File: src/rtl/cpu_timing_pkg.sv
// Shared beat encoding and default sizing for the W-phase timing generator.
package cpu_timing_pkg;

  localparam logic [1:0] BEAT_W1 = 2'd0;
  localparam logic [1:0] BEAT_W2 = 2'd1;
  localparam logic [1:0] BEAT_W3 = 2'd2;

  localparam int unsigned SYNC_STAGES_DEF = 2;
  localparam int unsigned CNT_WIDTH_DEF   = 16;

  typedef enum logic [1:0] {
    ST_W1 = BEAT_W1,
    ST_W2 = BEAT_W2,
    ST_W3 = BEAT_W3
  } beat_t;

endpackage

File: src/rtl/qd_sync_edge.sv
// Synchronizes the asynchronous QD pushbutton and emits a one-cycle pulse
// on each rising edge of the synchronized level.
module qd_sync_edge
  import cpu_timing_pkg::*;
#(
  parameter int unsigned SYNC_STAGES = SYNC_STAGES_DEF
) (
  input  logic t3,
  input  logic clr,
  input  logic qd,
  output logic pulse
);

  logic [SYNC_STAGES-1:0] sync;
  logic                   prev;

  always_ff @(posedge t3 or negedge clr) begin
    if (!clr) begin
      sync <= '0;
      prev <= 1'b0;
    end else begin
      sync <= {sync[SYNC_STAGES-2:0], qd};
      prev <= sync[SYNC_STAGES-1];
    end
  end

  assign pulse = sync[SYNC_STAGES-1] & ~prev;

endmodule

File: src/rtl/timing_gen.sv
// Beat timing generator: W1/W2/W3 sequencing, run/halt control with
// single-step, and a count of completed instruction cycles.
module timing_gen
  import cpu_timing_pkg::*;
#(
  parameter int unsigned SYNC_STAGES = SYNC_STAGES_DEF,
  parameter int unsigned CNT_WIDTH   = CNT_WIDTH_DEF
) (
  input  logic                 t3,
  input  logic                 clr,
  input  logic                 qd,
  input  logic                 step_mode,
  input  logic                 short,
  input  logic                 long,
  input  logic                 stop,
  output logic                 w1,
  output logic                 w2,
  output logic                 w3,
  output logic                 running,
  output logic [CNT_WIDTH-1:0] instr_cnt
);

  beat_t                beat, beat_n;
  logic                 run_n;
  logic [CNT_WIDTH-1:0] cnt_n;
  logic                 start;
  logic                 cyc_end;

  qd_sync_edge #(.SYNC_STAGES(SYNC_STAGES)) u_qd (
    .t3    (t3),
    .clr   (clr),
    .qd    (qd),
    .pulse (start)
  );

  always_ff @(posedge t3 or negedge clr) begin
    if (!clr) begin
      beat      <= ST_W1;
      running   <= 1'b0;
      instr_cnt <= '0;
    end else begin
      beat      <= beat_n;
      running   <= run_n;
      instr_cnt <= cnt_n;
    end
  end

  // stop takes priority over both beat advance and cycle-end accounting
  always_comb begin
    beat_n  = beat;
    run_n   = running;
    cnt_n   = instr_cnt;
    cyc_end = 1'b0;
    if (running) begin
      if (stop) begin
        run_n = 1'b0;
      end else begin
        unique case (beat)
          ST_W1: begin
            if (short) cyc_end = 1'b1;
            else       beat_n  = ST_W2;
          end
          ST_W2: begin
            if (long) beat_n  = ST_W3;
            else      cyc_end = 1'b1;
          end
          ST_W3:   cyc_end = 1'b1;
          default: cyc_end = 1'b1;
        endcase
        if (cyc_end) begin
          beat_n = ST_W1;
          cnt_n  = instr_cnt + CNT_WIDTH'(1);
          if (step_mode) run_n = 1'b0;
        end
      end
    end else if (start) begin
      run_n = 1'b1;
    end
  end

  assign w1 = (beat == ST_W1);
  assign w2 = (beat == ST_W2);
  assign w3 = (beat == ST_W3);

endmodule

File: config.mk
export PLATFORM = asap7
export DESIGN_NAME = timing_gen
export DESIGN_NICKNAME = d
export VERILOG_FILES = /design/src/rtl/cpu_timing_pkg.sv /design/src/rtl/qd_sync_edge.sv /design/src/rtl/timing_gen.sv
export SDC_FILE = /design/constraint.sdc
export NUM_CORES = 1
export LEC_CHECK = 0
export ABC_CLOCK_PERIOD_IN_PS = 320
export BUFFER_PORTS_ARGS = -buffer_cell BUFx4_ASAP7_75t_R
export CAP_MARGIN = 20
export CORE_ASPECT_RATIO = 1.75
export CORE_MARGIN = 1
export CORE_UTILIZATION = 25
export CORNER = TC
export CTS_BUF_LIST = BUFx4_ASAP7_75t_R BUFx8_ASAP7_75t_R BUFx16f_ASAP7_75t_R
export CTS_CLUSTER_DIAMETER = 25
export CTS_CLUSTER_SIZE = 25
export DETAILED_ROUTE_END_ITERATION = 10
export HOLD_SLACK_MARGIN = 6.0
export SLEW_MARGIN = 20
export SYNTH_ARGS = -nofsm -noshare
export SYNTH_HDL_FRONTEND = slang
export SYNTH_SLANG_ARGS = --single-unit
File: constraint.sdc
# times in ps, capacitances in fF
create_clock -name t3 -period 320 [get_ports t3]
set_clock_uncertainty 15 [all_clocks]
set_input_delay 48 -clock t3 [delete_from_list [all_inputs] [get_ports t3]]
set_output_delay 48 -clock t3 [all_outputs]
set_load 2 [all_outputs]
Word-level counts from Yosys, hierarchy flattened
Index checks and enable logic that the tools add are counted.
- bits in registers: 22
- bits of input ports: 7
- reductions and logical operators: 4
- muxes and demuxes: 14
- bitwise gates (word level): 3
- equality and inequality tests: 4
- $add $sub $neg: 1
- operators by type and width (kind ; count):
    16-bit by 1-bit adder with 16-bit output (second input constant) ; 1
    1-bit 2-to-1 mux ; 9
    2-bit 2-to-1 mux ; 3
    3-bit by 2-bit != test with 1-bit output (second input constant) ; 2
    5-bit AND reduction ; 1
    2-bit case mux with 2 select lines ; 1
    3-bit AND reduction ; 1
    3-bit nonzero test ; 1
    2-bit by 1-bit equality test with 1-bit output (second input constant) ; 1
    2-bit equality test (second input constant) ; 1
    2-bit logical NOT ; 1
    1-bit NOT ; 2
    1-bit case mux with 2 select lines ; 1
    1-bit AND ; 1

Depth between registers and ports, before layout
Gate-level depths: netlist of the first run.
- depth in word-level cells: 7
- depth in mapped cells: 5

Cells and area by module
A second synthesis of the first run with hierarchy kept.
- cells, all modules: 100
- area, all modules: 15.688 sq um
- by module, submodules not included (module ; instances ; cells an instance ; area each (sq um)):
    timing_gen ; 1 ; 93 ; 14.230
    qd_sync_edge ; 1 ; 7 ; 1.458

Worst setup path before layout of the first run
OpenSTA, ideal clock, no wires.
- kind: register to register
- from: register instr_cnt[6]
- to: register instr_cnt[14]
- slack: 21.0 ps
- path buffers: 0
- cell stages (with the launch flop): 6
- required time: 278.5 ps
- setup time: 26.5 ps
- arrival: 257.5 ps
- cell sequence: DFFASRHQNx1 -> OR4x1 -> OR3x1 -> OR4x2 -> OR4x1 -> XNOR2x1
- word-level cells in the longest chain between the ends: 1
- ends and longest elaborated chain (element ; line ; RTL):
    from (decl) ; timing_gen.sv:20 ; output logic [CNT_WIDTH-1:0] instr_cnt
    from (signal assigned) ; timing_gen.sv:44 ; instr_cnt <= cnt_n;
    16-bit by 1-bit adder with 16-bit output ; timing_gen.sv:72 ; cnt_n = instr_cnt + CNT_WIDTH'(1);
No other way between the ends.
A chain may end at the register's enable or synchronous reset.

Final worst setup path of the first run
- from: register beat[0]
- to: register instr_cnt[9]
- word-level cells in the longest chain between the ends: 5
- elaborated cells on any way between the ends: 6
- classes of those cells: eq/ne: 1; mux: 3; reduce/logical: 2
- ends and longest elaborated chain (element ; line ; RTL):
    from (decl) ; timing_gen.sv:23 ; beat_t beat, beat_n;
    from (signal assigned) ; timing_gen.sv:42 ; beat <= beat_n;
    2-bit by 1-bit equality test with 1-bit output or 2-bit logical NOT (tied branches) ; timing_gen.sv:58 ; unique case (beat)
    1-bit case mux with 2 select lines * ; timing_gen.sv:58 ;
    1-bit 2-to-1 mux * ; timing_gen.sv:55 ; if (stop) begin
    1-bit 2-to-1 mux * ; timing_gen.sv:54 ; if (running) begin
    3-bit AND reduction (no source line) * ; - ;
Mark *: on every way between the ends. The rest lies on a longest branch, timed or not. The select of a mux whose other input is x is not followed.

==> results of run 1 <==
-- layout by cell type (no fill, tap or decap), types with 2 or more instances in the layout --
cell type / instances
BUFx4: 29
INVx1: 22
DFFASRHQNx1: 22
TIEHIx1: 22
XNOR2x2: 8
AND2x2: 7
OR3x1: 7
OAI21x1: 5
OR4x1: 4
XNOR2x1: 4
BUFx2: 4
OR2x2: 3
BUFx3: 3
NAND2x1: 2
OR4x2: 2
AND3x1: 2
AO21x1: 2
-- synth_stat cells --
library cell / n
AND2x2: 7
AND3x1: 2
AO21x1: 2
AO31x2: 1
AO32x1: 1
DFFASRHQNx1: 22
INVx1: 22
NAND2x1: 2
NOR2x1: 1
OAI21x1: 5
OR2x2: 3
OR3x1: 7
OR4x1: 4
OR4x2: 2
OR5x1: 1
TIEHIx1: 1
XNOR2x1: 4
XNOR2x2: 8
-- area by class of cell --
class	count	area share
clock buffers	4	0.0220
inverters	22	0.0440
multi-input cells	50	0.264
flip-flops and latches	22	0.381
well taps	74	0.0986
tie cells	22	0.0440
repair buffers	33	0.147
-- path summary, 6_finish.rpt --
kind	start	to	slack [ps]	depth (start not counted)
min in group asynchronous	clr	u_qd.sync[0]	26	3
min reg2reg	u_qd.sync[0]	u_qd.sync[1]	32	1
min	step_mode	running	9	3
max reg2reg	beat[0]	instr_cnt[9]	24	5
max in group asynchronous	clr	instr_cnt[6]	238	3
max	beat[0]	instr_cnt[9]	24	5
-- per-layer routing --
metal	part of all wire	GRT usage	routed length (um)
M2	0.36	0.0689	93
M3	0.52	0.0757	135
M4	0.046	0.00755	12
M5	0.077	0.0277	20
M6	0	0	0
M7	0	0	0
-- metrics by stage --
stage,hold WS [ps],cell area (um^2)
floorplan,11.8,16.0
global placement,32.1,21.1
detailed placement,32.9,21.1
CTS,8.34,21.9
global route,7.86,21.9
finish,8.92,21.9
-- cells by family after synthesis --
family,count (synthesis)
buf+inv,22
xor+xnor,12
compound gates,9
other cells,1
flops,22
simple gates,29
-- flip-flops by register name, indices dropped and copies added (netlist names) --
register	cells
running	1
u_qd.sync	2
u_qd.prev	1
instr_cnt	16
beat	2
-- power by group --
part / internal (mW) / leakage, nW / switching (mW)
clock network: 0.0274 / 0.597 / 0.0237
logic: 0.0685 / 9.06 / 0.0538
registers: 0.0963 / 3.91 / 0.0168
total: 0.192 / 13.6 / 0.0942
-- worst reg2reg max path, stage by stage (launching register included) --
cell and delay, ps:
DFFASRHQNx1 76, OR2x2 34, AO31x2 29, OR3x1 53, OR5x1 58, XNOR2x1 14
-- what timing repair did --
item | in CTS | in global routing
endpoints found under the hold margin | 23 | 0
setup buffers | 0 | 0
hold buffers | 4 | 0
gates resized for setup | 0 | 0
==> parameters.txt, run 1 <==
Parameter                              Value

Yosys
  Number of library cell types mapped by synthesis ... 18
  Synth area leaders ... DFFASRHQNx1 55%, XNOR2x2 8.5%, INVx1 6.4%
  Synthesis-stage register bit count ... 22
  Average size of a mapped cell ... around 0.16 um^2
  Cell type contributing the most total cell area after synthesis ... DFFASRHQNx1
  Area share of and/or/nand/nor cells after synthesis ... 0.177
  Part of the Yosys area used for sequential elements ... 0.552
  Synthesized instance count ... between 90 and 100
  Synthesized-area fraction occupied by adder cells ... 0
  Synth Warn # ... 1
  Largest family of logic cells by synthesized area ... simple AND/OR/NAND/NOR gates
  Area share of xor/xnor cells in the synthesized design ... 0.131
  Netlist area before placement ... ~15 um^2
  Yosys top cell area share ... 0.552
  Area fraction in compound gates after synthesis ... 0.0733

STA
  Setup_tns ... 0 ps
  Worst slew pin tran ... roughly 97 ps
  Fmax ... 3380 MHz
  Final-report max-slew violation count ... 0
  Worst relative slew slack ... 0.696
  Unrepaired setup endpoints after global routing ... no
  Post-layout worst setup margin ... ~24 ps
  Number of setup violations in the final report ... 0
  Final number of hold-violating endpoints ... 0
  Ratio of final minimum period to clock period ... 0.924
  Clock period minus final worst setup slack ... 296 ps

Layout
  Net count reported at finish ... 161
  Fraction of layout instances using a drive strength above 1 ... 0.379
  Count of placed standard cells in the final layout, fillers left out ... 227
  Number of inserted diodes ... 0
  Syn-to-layout area delta ... 44.7%
  Storage element area ... between 8 and 9 um^2
  Combined area of the multi-input logic cells ... ~5.8 um^2
  Share of the core filled with cells in the final layout ... 0.376
  Filler instances ... between 300 and 400

CTS
  Buffer type at the clock tree root ... BUFx4
  Clock slew at the register clock pins of the worst setup and hold paths ... 23 ps
  Clock latency at the later pin of the worst-skew pair ... between 50 and 60 ps
  Clock Sinks ... 22
  Maximum level of the CTS H-tree ... 1
  CTS tree ... done
  Number of buffers created by CTS ... 3
  Maximum clock path buffer count ... 2

Route
  1st-pass router iterations ... 2
  Total Wirelength ... about 260 um
  Drt via density ... between 4 and 5
  Wirelength per Cell ... 1.15 um
  Count of vias placed by the detailed router ... 984
  Final antenna-violating net count ... 0
  First-iteration detailed-routing DRC count ... 31
  Residual DRC ... 0

Critical path
  Cell-by-cell trace of the critical path ... OR2x2 > AO31x2 > OR3x1 > OR5x1 > XNOR2x1
  Crit start category ... flip-flop
  Data arrival, critical path ... between 300 and 400 ps
  Number of buffer and inverter stages on the critical path ... 0
  Kind of cell with the highest combined delay on the critical path ... simple AND/OR/NAND/NOR gates
  Critical Path RT ... ~340 ps
  Critical path class ... flip-flop to flip-flop
  Critical Path Max Stage Delay ... roughly 76 ps
  Max stage delay cell, worst path ... DFFASRHQNx1
  Type of element capturing the critical path ... flip-flop
  Critical Path Fanout Max ... 8

GRT
  Grt ovf ... 0
  Global-route wire length before repair ... 438 um
  GRT Total Usage ... 0.0367
  Via count of the first global-routing pass ... 1049
  Maximum number of pins on one net before global-route repair ... 23

Floorplanning
  Starting utilization of the core area ... 0.260
  Die area ... between 90 and 100 um^2
  Floorplan row count ... 37
  Width of the chip ... 7.88 um
  Core area ... between 50 and 60 um^2
  Die extent in y ... roughly 12 um
  IO Count ... 27

Place
  Setup WS pre-CTS ... roughly 22 ps
  HPWL reported at the end of detailed placement ... around 210 um
  Port-buffer cells ... 26
  Routability congestion estimate from global placement ... between 0.4 and 0.5
  Cell count after placement ... approximately 220

Power
  Pwr/cell area ... 13100 nW/um^2
  Maximum vdd drop ... ~7.5 mV
  Leakage ... between 10 and 15 nW
  Total power consumption of the routed design ... about 0.29 mW

Run
  Number of maximum-capacitance violations ... 0

Worst hold path
  Worst Hold Class ... input pin to flip-flop

Outcome
  Outcome ... completed
No activity file was read; power rests on OpenSTA's default activity.
==> run 2: changes to the inputs <==
- CORE_UTILIZATION: 25 -> 53
- PLACE_DENSITY: default -> 0.79
==> run 2 against run 1 <==
Effect of this change: flip-flop and latch count unchanged; sequential power about the same; via count decreased by 1.5%; sequential share of layout area increased by 1.8 points; critical endpoint unchanged; register-to-register slack about the same; power decreased by 5.0%; largest power group unchanged; non-clock buffer count decreased by 1.
==> parameters.txt, run 2 (synthesized netlist as in run 1, its figures left out) <==
Parameter                              Value

Route
  Final antenna-violating net count ... 0 (unchanged)
  Drt via density ... 4.82 (was 4.33)
  Wirelength per Cell ... 1.23 um (was 1.15 um)
  Count of vias placed by the detailed router ... 969 (was 984)
  First-iteration detailed-routing DRC count ... 18 (was 31)
  Total Wirelength ... 247 um (was 261 um)
  1st-pass router iterations ... 3 (was 2)
  Residual DRC ... 0 (unchanged)

GRT
  Global-route wire length before repair ... 414 um (was 438 um)
  Maximum number of pins on one net before global-route repair ... 23 (unchanged)
  GRT Total Usage ... 0.0617 (was 0.0367)
  Via count of the first global-routing pass ... 983 (was 1049)
  Grt ovf ... 0 (unchanged)

Power
  Pwr/cell area ... 13000 nW/um^2 (was 13100 nW/um^2)
  Total power consumption of the routed design ... 0.272 mW (was 0.287 mW)
  Maximum vdd drop ... 4.95 mV (was 7.49 mV)
  Leakage ... 13.2 nW (was 13.6 nW)

STA
  Clock period minus final worst setup slack ... 297 ps (was 296 ps)
  Setup_tns ... 0 ps (unchanged)
  Number of setup violations in the final report ... 0 (unchanged)
  Unrepaired setup endpoints after global routing ... no (unchanged)
  Worst relative slew slack ... 0.707 (was 0.696)
  Ratio of final minimum period to clock period ... 0.929 (was 0.924)
  Final hold slack ... 10.7 ps (was 8.92 ps)
  Fmax ... 3360 MHz (was 3380 MHz)
  Worst slew pin tran ... 93.7 ps (was 97.2 ps)
  Final-report max-slew violation count ... 0 (unchanged)
  Final number of hold-violating endpoints ... 0 (unchanged)

Critical path
  Number of cell instances on the worst register-to-register path ... 5 (unchanged)
  Critical Path Max Stage Delay ... 73 ps (was 76 ps)
  Critical Path RT ... 340 ps (about the same)
  Crit start category ... flip-flop (unchanged)
  Critical Path Fanout Max ... 8 (unchanged)
  Max stage delay cell, worst path ... DFFASRHQNx1 (unchanged)
  Cell-by-cell trace of the critical path ... OR2x2 > AO31x2 > OR3x1 > OR5x1 > XNOR2x1 (unchanged)
  Critical path class ... flip-flop to flip-flop (unchanged)
  Data arrival, critical path ... 317 ps (was 316 ps)
  Type of element capturing the critical path ... flip-flop (unchanged)

Layout
  Filler instances ... 148 (was 307)
  Final non-filler cell area ... 20.9 um^2 (was 21.9 um^2)
  Fraction of layout instances using a drive strength above 1 ... 0.371 (was 0.379)
  Count of placed standard cells in the final layout, fillers left out ... 201 (was 227)
  Number of inserted diodes ... 0 (unchanged)
  Net count reported at finish ... 160 (was 161)
  Biggest register ... instr_cnt (unchanged)
  Top flop regs ... instr_cnt: 16 flops, beat: 2 flops, u_qd.sync: 2 flops (unchanged)
  Most common cell after layout, fill and taps aside ... BUFx4 (unchanged)
  Syn-to-layout area delta ... 38.4% (was 44.7%)
  Most used cells in the layout excluding fill and tap cells ... 29 x BUFx4, 22 x INVx1, 22 x DFFASRHQNx1, 22 x TIEHIx1, 8 x XNOR2x2 (unchanged)
  Max FFs per register ... 16 (unchanged)

Floorplanning
  Starting utilization of the core area ... 0.561 (was 0.260)
  Width of the chip ... 6.04 um (was 7.88 um)
  Die area ... 54.7 um^2 (was 96.8 um^2)
  Floorplan row count ... 25 (was 37)
  Die extent in y ... 9.07 um (was 12.3 um)
  Core area ... 27.0 um^2 (was 58.3 um^2)
  IO Count ... 27 (unchanged)

CTS
  Number of buffers created by CTS ... 3 (unchanged)
  Maximum clock path buffer count ... 2 (unchanged)
  Maximum level of the CTS H-tree ... 1 (unchanged)
  Clock slew at the register clock pins of the worst setup and hold paths ... 22 ps (was 23 ps)
  Quantity of gates resized following cts ... 0 (unchanged)
  Buffer type at the clock tree root ... BUFx4 (unchanged)
  Clock latency at the later pin of the worst-skew pair ... 52 ps (about the same)
  Clock Sinks ... 22 (unchanged)
  Total setup buffers inserted after CTS ... 0 (unchanged)
  Hold buffer count at CTS ... 4 (unchanged)
  CTS tree ... done (unchanged)

Place
  HPWL reported at the end of detailed placement ... 207 um (was 212 um)
  Routability congestion estimate from global placement ... 0.517 (was 0.498)
  Cell count after placement ... 194 (was 219)
  Port-buffer cells ... 26 (unchanged)
  Placed inst area ... 20.3 um^2 (was 21.1 um^2)

Run
  Number of maximum-capacitance violations ... 0 (unchanged)

Worst hold path
  Worst Hold Class ... input pin to flip-flop (unchanged)
  Worst hold stages ... 3 (unchanged)

Outcome
  Outcome ... completed (unchanged)
[run 2: report_power, final]
group	internal (mW)	switching [mW]	leakage [nW]
Clock	0.0171	0.0221	0.358
Combinational	0.0662	0.0503	8.96
Sequential	0.0963	0.0201	3.91
[run 2: cell type report]
type                            count  area [um^2]  share of cell area
Inverter                           22        0.962              0.0460
Tap cell                           50         1.46              0.0697
Multi-Input combinational cell     50         5.77               0.276
Timing Repair Buffer               32         3.12               0.149
Tie cell                           22        0.962              0.0460
Sequential cell                    22         8.34               0.399
Clock buffer                        3        0.306              0.0146
[run 2: worst paths after layout]
kind | slack [ps] | start | endpoint
setup / recovery | 23 | running | instr_cnt[9]
min in group asynchronous | 28 | clr | instr_cnt[2]
max in group asynchronous | 239 | clr | beat[1]
hold / removal | 11 | step_mode | running
setup reg to reg | 23 | running | instr_cnt[9]
hold reg to reg | 32 | u_qd.sync[0] | u_qd.sync[1]
[run 2: routing by layer]
metal | up-vias | GRT usage | wire [um]
M6 | 0 | 0 | 0
M5 | 0 | 0.0340 | 15
M2 | 516 | 0.108 | 72
M1 | 380 | - | -
M4 | 16 | 0.0271 | 22
M7 | - | 0 | 0
M3 | 57 | 0.132 | 136
[run 2: critical path: cells and delay by family, from the launching register on]
family                    cells  cell delay (ps)
xor gates and xnor gates      1               15
AOI/OAI and AO/OA             1               30
DFF                           1               73
and+or+nand+nor               3              146
[run 2: metrics by stage]
step,setup slack (ps),utilization
2_1_floorplan,21.0,-
3_3_place_gp,25.6,0.754
3_5_place_dp,21.0,0.754
4_1_cts,24.2,0.776
5_1_grt,16.3,0.776
6_report,22.8,0.776
